[src/rtl/cic_integ_decim.sv]
// cic_integ_decim: integrator-and-decimate back end of a second-order CIC.
// Two cascaded modulo-2^ACC_W accumulators run on every enabled sample.
// Every DECIM enabled samples, one scaled word is emitted with a one-cycle strobe.
// Optional build macro: CIC_DOUT_ROUND_EN selects round-half-up scaling with
// positive saturation. It only has an effect when ACC_W > OUT_W.
// Without the macro, the LSBs are truncated.
module cic_integ_decim #(
    parameter int IN_W  = 12,
    parameter int ACC_W = 24,
    parameter int OUT_W = 16,
    parameter int DECIM = 64
) (
    input  logic                    clk,
    input  logic                    reset_n,
    input  logic                    en,
    input  logic signed [IN_W-1:0]  din,
    output logic signed [OUT_W-1:0] dout,
    output logic                    dout_valid
);

    localparam int CNT_W = (DECIM > 1) ? $clog2(DECIM) : 1;
    localparam logic [CNT_W-1:0] CNT_LAST = CNT_W'(DECIM - 1);
    localparam logic [CNT_W-1:0] CNT_ONE  = CNT_W'(1);

    logic [ACC_W-1:0]        acc1;
    logic [ACC_W-1:0]        acc2;
    logic [CNT_W-1:0]        cnt;
    logic [ACC_W-1:0]        din_ext;
    logic signed [OUT_W-1:0] scaled;

    // Sign-extend the incoming sample to the accumulator width.
    // When the widths are equal, the sample is used as is.
    generate
        if (ACC_W > IN_W) begin : g_sext
            assign din_ext = {{(ACC_W - IN_W){din[IN_W-1]}}, din};
        end else begin : g_nosext
            assign din_ext = din;
        end
    endgenerate

    // Output scaling: keep the top OUT_W bits of acc2.
    // These bits are either rounded or truncated, depending on the build.
    generate
        if (ACC_W == OUT_W) begin : g_full
            assign scaled = acc2;
        end else begin : g_scale
`ifdef CIC_DOUT_ROUND_EN
            localparam logic [ACC_W:0] HALF = (ACC_W + 1)'(1) << (ACC_W - OUT_W - 1);
            localparam logic [OUT_W-1:0] MAX_POS = {1'b0, {(OUT_W - 1){1'b1}}};
            logic [ACC_W:0] rnd_sum;
            logic           unused_rnd_lsbs;
            // One guard bit above the sign bit exposes a positive overflow from rounding.
            // A negative value plus half an LSB can never overflow downward.
            assign rnd_sum         = {acc2[ACC_W-1], acc2} + HALF;
            assign unused_rnd_lsbs = ^rnd_sum[ACC_W-OUT_W-1:0];
            assign scaled = (!rnd_sum[ACC_W] && rnd_sum[ACC_W-1]) ? MAX_POS
                                                                  : rnd_sum[ACC_W-1 -: OUT_W];
`else
            assign scaled = acc2[ACC_W-1 -: OUT_W];
`endif
        end
    endgenerate

    // Integrator cascade, frame counter, and output register.
    // acc2 accumulates the pre-edge value of acc1, which gives one pipeline stage between the integrators.
    always_ff @(posedge clk or negedge reset_n) begin
        if (!reset_n) begin
            acc1       <= '0;
            acc2       <= '0;
            cnt        <= '0;
            dout       <= '0;
            dout_valid <= 1'b0;
        end else begin
            dout_valid <= 1'b0;
            if (en) begin
                acc1 <= acc1 + din_ext;
                acc2 <= acc2 + acc1;
                if (cnt == CNT_LAST) begin
                    cnt        <= '0;
                    dout       <= scaled;
                    dout_valid <= 1'b1;
                end else begin
                    cnt <= cnt + CNT_ONE;
                end
            end
        end
    end

endmodule

[config.mk]
export PLATFORM = ihp-sg13g2
export DESIGN_NAME = cic_integ_decim
export DESIGN_NICKNAME = d
export VERILOG_FILES = /design/src/rtl/cic_integ_decim.sv
export SDC_FILE = /design/constraint.sdc
export NUM_CORES = 1
export LEC_CHECK = 0
export BUFFER_PORTS_ARGS = -buffer_cell sg13g2_buf_2
export CAP_MARGIN = 25
export CORE_MARGIN = 25
export CORE_UTILIZATION = 60
export DETAILED_ROUTE_END_ITERATION = 10
export PLACE_DENSITY = 0.81
export SYNTH_ARGS = -nofsm -noshare
export SYNTH_HDL_FRONTEND = slang
export SYNTH_SLANG_ARGS = --single-unit
[constraint.sdc]
create_clock -name clk -period 2.8 [get_ports clk]
set_clock_uncertainty 0.05 [all_clocks]
set_input_delay 0.42 -clock clk [delete_from_list [all_inputs] [get_ports clk]]
set_output_delay 0.42 -clock clk [all_outputs]
set_load 0.05 [all_outputs]
==> results of run 1 <==
[critical path: cells and delay by family (launching register included)]
family           cells  cell delay [ns]
XOR/XNOR             1             0.10
AND/OR/NAND/NOR      1             0.19
flip-flops           1             0.23
AO/OA/AOI/OAI        9             1.66
[metal layers]
metal | up-vias | part of all wire, % | track usage [%]
Metal5 | - | 0 | 0
Metal4 | 0 | 3.5 | 0.206
Metal3 | 75 | 45 | 10.7
Metal2 | 1641 | 52 | 16.2
Metal1 | 1928 | - | -
[synth_stat cells, drive strengths merged]
library cell	n	area (um2)
dfrbpq	71	3480
xnor2	70	1020
nand2	53	385
buf	46	425
nor2	40	290
o21ai	38	345
a21oi	28	265
inv	26	142
nand3	24	218
nor3	19	180
and2	17	154
mux2	15	272
a221oi	11	160
a22oi	11	119
or2	11	99.8
xor2	10	145
nor4	9	109
a21o	7	88.9
nand2b	5	45.4
nand3b	5	63.5
nand4	5	54.4
nor2b	5	45.4
and3	3	38.1
or3	3	38.1
or4	2	29.0
and4	1	14.5
[kinds of logic (layout without fill, tap and decap cells)]
logic type | Yosys count | count (layout) | share of synthesized area, %
AND/OR/NAND/NOR | 202 | 202 | 21.5
AO/OA/AOI/OAI | 95 | 95 | 11.9
flip-flops | 71 | 71 | 42.3
buffers and inverters | 72 | 116 | 6.89
XOR/XNOR | 80 | 80 | 14.1
multiplexers | 15 | 15 | 3.31
[worst paths after layout]
kind                       startpoint  endpoint  slack, ns  cells past startpoint
min in group asynchronous     reset_n   dout[6]       0.25                      1
min                            cnt[1]    cnt[1]       0.23                      1
max                           acc1[1]  acc1[21]       0.47                     11
min reg2reg                    cnt[1]    cnt[1]       0.23                      1
max in group asynchronous     reset_n   acc2[0]       1.74                      4
max reg2reg                   acc1[1]  acc1[21]       0.47                     11
[stage by stage]
| step | instance area (um2) | hold WS [ns] | std cells |
|---|---|---|---|
| after floorplan | 8220 | 0.210 | 535 |
| after global placement | 8320 | 0.221 | 553 |
| after detailed placement | 8320 | 0.223 | 553 |
| after CTS | 8760 | 0.228 | 579 |
| after global routing | 8760 | 0.213 | 579 |
| final | 8760 | 0.234 | 579 |
[report_power, final]
part	internal, mW	switching, mW	total [mW]
Sequential	2.00	0.339	2.34
Combinational	0.867	1.00	1.87
Clock	0.440	0.284	0.724
Total	3.31	1.63	4.93
[flip-flops by register name (all words and copies together), names as in the netlist]
name and count:
acc1 24, acc2 24, cnt 6, dout 16, dout_valid 1
[layout make-up]
cell class,instances,area [um2]
timing repair buffer,64,523
fill,647,4410
multi-input combinational,392,4170
clock inverter,9,49.0
clock buffer,17,392
sequential,71,3480
inverter,26,142
==> results.json, run 1 <==
{
  "status": "finished, violations left",
  "violations": "max-fanout violations",
  "final_common_cell": "dfrbpq_1",
  "grtUsageTotal_pct": 6.61,
  "hold_viol_final": 0,
  "first_pass_iters": 4,
  "clk_pin_slew_worst_paths_ns": 0.03,
  "globalplace.congestion": 0.469,
  "drv_fanout": 1,
  "cap_violations": 0,
  "start_util_pct": 62.4,
  "post_cts_resized": 0,
  "path_class": "reg2reg",
  "drive_gt1_share_pct": 9.15,
  "die_h_um": 167,
  "wl_mm": 13.2,
  "required_ns": 2.96,
  "wl_metal3_mm": 5.87,
  "synth_seq_area_share_pct": 42.3,
  "layout_min_cycle_time_ns": 2.33,
  "num_io_pins": 32,
  "rows": 30,
  "ant_nets": 0,
  "holdBufCountCts": 0,
  "final_core_util_pct": 66.5,
  "route.detailed.drc": 0,
  "pre_cts_slack_ns": 0.292,
  "syn_inst": 535,
  "antenna_found_initial": 0,
  "fp.dieW_um": 167,
  "setup-violations-final": 0,
  "cts_sinks": 71,
  "worstPathArrival_ns": 2.49,
  "wl_per_cell_um": 22.8,
  "cts_buffer_depth": 2,
  "cp_max_fo": 6,
  "relSlewSlack_pct": 84.2,
  "fin_ws_ns": 0.472,
  "fin_total_pwr_mw": 4.93,
  "fin_setup_tns_ns": 0,
  "slowest_stage": "a221oi_1",
  "area_growth_syn_to_layout_pct": 6.56,
  "taps": 0,
  "period_share_pct": 83.1,
  "hp-class": "reg2reg",
  "critPathCaptureType": "register",
  "drt_iter0_markers": 246,
  "max_freq_mhz": 430,
  "cts_max_level": 4,
  "wl_metal4_um": 467,
  "syn_avg_cell_area_um2": 15.4,
  "vias_per_cell": 6.29,
  "rsz0062_at_grt": "no",
  "synth_cell_types": 33,
  "powerDensity_nw_per_um2": 563,
  "wl_metal2_mm": 6.85,
  "crit_top_cell": "o21ai_1",
  "worst_slew_pin_slew_ns": 0.397,
  "ys_ff_latch": 71,
  "vdd_drop_max_mv": 6.47,
  "root_buffer": "buf_4",
  "place_hpwl_mm": 10.0,
  "worstSetupStartpointType": "register",
  "grt_start_max_net_pins": 17,
  "grt_overflow": 0,
  "crit_chain": "a22oi_1 -> o21ai_1 -> a21oi_1 -> o21ai_1 -> a22oi_1 -> o21ai_1 -> a221oi_1 -> o21ai_1 -> nor4_1 -> o21ai_1 -> xnor2_1",
  "clock_latency_ns": 0.33,
  "layout_common_cells": "71 x dfrbpq_1, 70 x xnor2_1, 53 x nand2_1",
  "p_leak_nw": 326,
  "yosys_warnings": 1,
  "numCtsBuffers": 17,
  "crit_path_max_incr_delay_ns": 0.37,
  "grt_pass1_wl_mm": 22.1,
  "diodes": 0,
  "dieArea_um2": 27900,
  "cts_tree": "built",
  "slew_violations": 0,
  "postCtsSetupBuffers": 0,
  "port-buffer-count": 31,
  "vias": 3644,
  "syn_area_um2": 8220,
  "final_nets": 587,
  "grt_pass1_vias": 3761,
  "synthesis.nets": 550,
  "core_area_um2": 13200
}
(Power assumes the default switching activity.)
==> run 2, diff against run 1 <==
==> constraint.sdc (replaced) <==
create_clock -name clk -period 2.2 [get_ports clk]
set_clock_uncertainty 0.05 [all_clocks]
set_input_delay 0.33 -clock clk [delete_from_list [all_inputs] [get_ports clk]]
set_output_delay 0.33 -clock clk [all_outputs]
set_load 0.05 [all_outputs]
==> run 2 against run 1 <==
Against the previous run: the run still ends with max-fanout violations unresolved; combinational power is 39% higher; via count is 5.8% higher; critical path depth is 3 higher; final area is 3.5% higher; largest cell class unchanged.
==> results.json, run 2 (synthesis results as in run 1) <==
{
  "status": "finished, violations left",
  "violations": "max-fanout violations",
  "period_share_pct": 98.3,
  "critPathCaptureType": "register",
  "top_regs": "acc1: 24 flops, acc2: 24 flops, dout: 16 flops",
  "rsz0062_at_grt": "yes",
  "r2r_start": "acc1[1]",
  "stdcell_count": 608,
  "crit_start": "acc1[1]",
  "grt_overflow": 0,
  "place_hpwl_mm": 10.6,
  "port-buffer-count": 31,
  "hold_viol_final": 0,
  "crit_path_max_incr_delay_ns": 0.30,
  "dieArea_um2": 27900,
  "wl_mm": 14.1,
  "wl_per_cell_um": 23.2,
  "globalplace.congestion": 0.470,
  "reg2reg_depth": 14,
  "fin_ws_ns": 0.0382,
  "ant_nets": 0,
  "fin_setup_tns_ns": 0,
  "cts_tree": "built",
  "crit_top_cell": "o21ai_1",
  "relSlewSlack_pct": 82.2,
  "pre_cts_slack_ns": -0.0693,
  "root_buffer": "buf_4",
  "worstSetupStartpointType": "register",
  "fp.dieW_um": 167,
  "cap_violations": 0,
  "powerDensity_nw_per_um2": 716,
  "final_core_util_pct": 68.8,
  "final_nets": 616,
  "crit_chain": "a22oi_1 -> o21ai_1 -> a21oi_2 -> o21ai_1 -> a22oi_1 -> buf_1 -> nor3_2 -> a221oi_1 -> buf_1 -> o21ai_1 -> buf_2 -> or4_1 -> o21ai_1 -> xnor2_1",
  "cts_sinks": 71,
  "diodes": 0,
  "layout_common_cells": "70 x xnor2_1, 69 x dfrbpq_1, 53 x nand2_1",
  "design_area_um2": 9070,
  "first_pass_iters": 4,
  "final_common_cell": "xnor2_1",
  "cp_max_fo": 6,
  "route.detailed.drc": 0,
  "die_h_um": 167,
  "area_growth_syn_to_layout_pct": 10.3,
  "drive_gt1_share_pct": 12.5,
  "core_area_um2": 13200,
  "cts_max_level": 4,
  "vdd_drop_max_mv": 11.3,
  "hp-class": "in2async",
  "grtUsageTotal_pct": 6.93,
  "clock_latency_ns": 0.33,
  "num_io_pins": 32,
  "clk_pin_slew_worst_paths_ns": 0.03,
  "place_area_um2": 8440,
  "required_ns": 2.35,
  "vias_per_cell": 6.34,
  "layout_min_cycle_time_ns": 2.16,
  "max_freq_mhz": 463,
  "start_util_pct": 62.4,
  "holdBufCountCts": 0,
  "drv_fanout": 1,
  "taps": 0,
  "vias": 3854,
  "worstPathArrival_ns": 2.31,
  "grt_pass1_wl_mm": 23.2,
  "hold_ws_ns": 0.151,
  "grt_start_max_net_pins": 17,
  "worst_slew_pin_slew_ns": 0.445,
  "p_leak_nw": 311,
  "path_class": "reg2reg",
  "slowest_stage": "a221oi_1",
  "antenna_found_initial": 0,
  "numCtsBuffers": 17,
  "grt_pass1_vias": 3773,
  "slew_violations": 0,
  "drt_iter0_markers": 233,
  "placed_cells_incl_taps": 568,
  "rows": 30,
  "fin_total_pwr_mw": 6.49,
  "setup-violations-final": 0,
  "cts_buffer_depth": 2
}
run 2: area by class of cell:
cell class              instances  area, um2
clock inverters                 9       49.0
inverters                      26        142
clock buffers                  17        392
multi-input cells             392       4240
flip-flops and latches         71       3480
repair buffers                 93        762
fillers                       633       4110
run 2: repair_timing:
item,in CTS,in global routing
setup buffers,0,14
gates resized for setup,0,17
endpoints found under the setup margin,0,18
run 2: report_power, final:
group / total, mW / switching [mW] / internal [mW]
Sequential: 2.99 / 0.445 / 2.55
Combinational: 2.59 / 1.38 / 1.21
Clock: 0.912 / 0.352 / 0.559
Total: 6.49 / 2.18 / 4.31
run 2: worst max-delay path, delay by kind of cell (launching register included):
family	cells	cell delay, ns
and+or+nand+nor	2	0.21
DFF	1	0.21
buffers and inverters	3	0.38
xor gates and xnor gates	1	0.12
AOI/OAI and AO/OA	8	1.07
run 2: worst paths after layout:
check                            to  slack, ns
setup / recovery           acc1[23]       0.04
hold reg to reg              cnt[5]       0.23
setup reg to reg           acc1[23]       0.04
hold / removal             acc1[14]       0.15
max in group asynchronous  acc2[11]       1.29
min in group clk             cnt[2]       0.19
run 2: per-layer routing:
layer	part of all wire (%)	wire length [um]	vias up	global-route usage, %
Metal5	0.071	10	-	0
Metal4	4.4	619	3	0.0476
Metal3	44	6150	114	10.7
Metal2	52	7340	1749	17.7
Metal1	-	-	1988	-
==> run 3, diff against run 2 <==
--- a/config.mk
+++ b/config.mk
@@ -11,6 +11,7 @@
 export CORE_UTILIZATION = 60
 export DETAILED_ROUTE_END_ITERATION = 10
 export PLACE_DENSITY = 0.81
+export SETUP_SLACK_MARGIN = 0.3
 export SYNTH_ARGS = -nofsm -noshare
 export SYNTH_HDL_FRONTEND = slang
 export SYNTH_SLANG_ARGS = --single-unit
==> run 3 against run 2 <==
Against the previous run: the flow still finishes with violations (max-fanout violations); setup slack improved by 0.023 ns; sequential share of layout area fell by 2.3 points; clock power rose by 1%; largest power group is now combinational logic.
==> results.json, run 3 (synthesis results as in run 1) <==
{
  "cts_tree": "built",
  "powerDensity_nw_per_um2": 735,
  "taps": 0,
  "port-buffer-count": 31,
  "cp_max_fo": 4,
  "fp.dieW_um": 167,
  "holdBufCountCts": 0,
  "area_growth_syn_to_layout_pct": 17.7,
  "period_share_pct": 97.2,
  "num_io_pins": 32,
  "diodes": 0,
  "final_common_cell": "buf_1",
  "design_area_um2": 9670,
  "place_area_um2": 8510,
  "pre_cts_slack_ns": -0.0796,
  "clock_latency_ns": 0.33,
  "worstSetupStartpointType": "register",
  "wl_per_cell_um": 24.0,
  "wl_mm": 16.0,
  "first_pass_iters": 5,
  "vias": 4302,
  "cts_max_level": 4,
  "layout_min_cycle_time_ns": 2.14,
  "core_area_um2": 13200,
  "setup-violations-final": 0,
  "grt_start_max_net_pins": 17,
  "vias_per_cell": 6.44,
  "route.detailed.drc": 0,
  "rows": 30,
  "crit_top_cell": "buf_1",
  "antenna_found_initial": 0,
  "cts_buffer_depth": 2,
  "drt_iter0_markers": 446,
  "vdd_drop_max_mv": 12.4,
  "path_class": "reg2reg",
  "dieArea_um2": 27900,
  "status": "finished, violations left",
  "grtUsageTotal_pct": 7.54,
  "worstPathArrival_ns": 2.30,
  "cap_violations": 0,
  "fin_ws_ns": 0.0613,
  "cts_sinks": 71,
  "slew_violations": 0,
  "crit_buf_inv": 12,
  "layout_common_cells": "100 x buf_1, 70 x xnor2_1, 62 x dfrbpq_1",
  "path_delay_family": "buffers and inverters",
  "rsz0062_at_grt": "yes",
  "drv_fanout": 1,
  "max_freq_mhz": 468,
  "slowest_stage": "dfrbpq_2",
  "globalplace.congestion": 0.478,
  "die_h_um": 167,
  "p_leak_nw": 284,
  "root_buffer": "buf_4",
  "violations": "max-fanout violations",
  "top_regs": "acc1: 24 flops, acc2: 24 flops, dout: 16 flops",
  "worst_slew_pin_slew_ns": 0.312,
  "crit_chain": "a22oi_1 -> o21ai_1 -> a21oi_2 -> o21ai_1 -> buf_1 -> buf_1 -> buf_1 -> buf_1 -> buf_1 -> buf_1 -> buf_1 -> buf_1 -> buf_1 -> buf_1 -> buf_1 -> buf_2 -> nand2_2 -> xnor2_1 -> nand2_1 -> xnor2_1",
  "required_ns": 2.36,
  "grt_overflow": 0,
  "reg2reg_depth": 20,
  "clk_pin_slew_worst_paths_ns": 0.04,
  "ant_nets": 0,
  "grt_pass1_wl_mm": 24.9,
  "placed_cells_incl_taps": 575,
  "crit_path_max_incr_delay_ns": 0.21,
  "numCtsBuffers": 17,
  "grt_pass1_vias": 3995,
  "path_depth": 20,
  "critPathCaptureType": "register",
  "stdcell_count": 668,
  "start_util_pct": 62.4,
  "place_hpwl_mm": 10.6,
  "drive_gt1_share_pct": 17.4,
  "relSlewSlack_pct": 87.5,
  "hold_viol_final": 0,
  "hp-class": "in2async",
  "final_nets": 676
}
-- run 3: cell count changes in the layout (fill, tap and decap cells not counted), moves of 5 or more --
cell	before	now
buf_1	51	100
buf_2	40	51
dfrbpq_1	69	62
dfrbpq_2	2	9
a21oi_1	21	16
a21oi_2	7	12
-- run 3: where the power goes --
part           internal, mW  total, mW  switching [mW]
Combinational          1.52       3.18            1.66
Clock                 0.560      0.924           0.364
Sequential             2.56       3.00           0.441
-- run 3: per-layer routing --
metal | share of wire (%) | track usage, % | wire, um | vias up
Metal5 | 0.12 | 0 | 20 | -
Metal4 | 7.0 | 0.301 | 1120 | 2
Metal3 | 38 | 10.1 | 6120 | 200
Metal2 | 55 | 21.0 | 8750 | 1988
Metal1 | - | - | - | 2112
-- run 3: worst reg2reg max path, delay by kind of cell (launching register included) --
kind	cells	stage delay, ns
buffers and inverters	12	0.87
AO/OA/AOI/OAI	4	0.60
AND/OR/NAND/NOR	2	0.12
flip-flops	1	0.21
XOR/XNOR	2	0.19
-- run 3: path summary, 6_finish.rpt --
path / from / end / slack (ns)
min in group clk: din[2] / acc1[2] / 0.22
max in group asynchronous: reset_n / dout[12] / 1.33
setup reg to reg: acc1[0] / acc1[7] / 0.06
setup / recovery: acc1[0] / acc1[7] / 0.06
hold / removal: reset_n / acc2[3] / 0.14
hold reg to reg: cnt[1] / cnt[1] / 0.23
-- run 3: what timing repair did --
action                     CTS  global route
setup endpoints to repair   24            30
pin swaps                   43            31
resized for setup           23            30
setup buffers               47            20
-- run 3: cell type report --
type / count / area [um2]
multi-input cells: 392 / 4370
fillers: 582 / 3500
flip-flops and latches: 71 / 3490
repair buffers: 153 / 1230
clock buffers: 17 / 392
inverters: 26 / 143
clock inverters: 9 / 49.0
-- run 3: through the flow --
step | hold slack [ns] | util, % | power [mW] | TNS (ns)
after floorplan | 0.210 | - | 5.02 | 0
after global placement | 0.221 | 64.6 | 5.33 | 0
after detailed placement | 0.225 | 64.6 | 5.47 | -0.798
after CTS | 0.132 | 71.2 | 6.72 | 0
after global routing | 0.120 | 73.4 | 7.53 | -0.444
final | 0.141 | 73.4 | 7.11 | 0
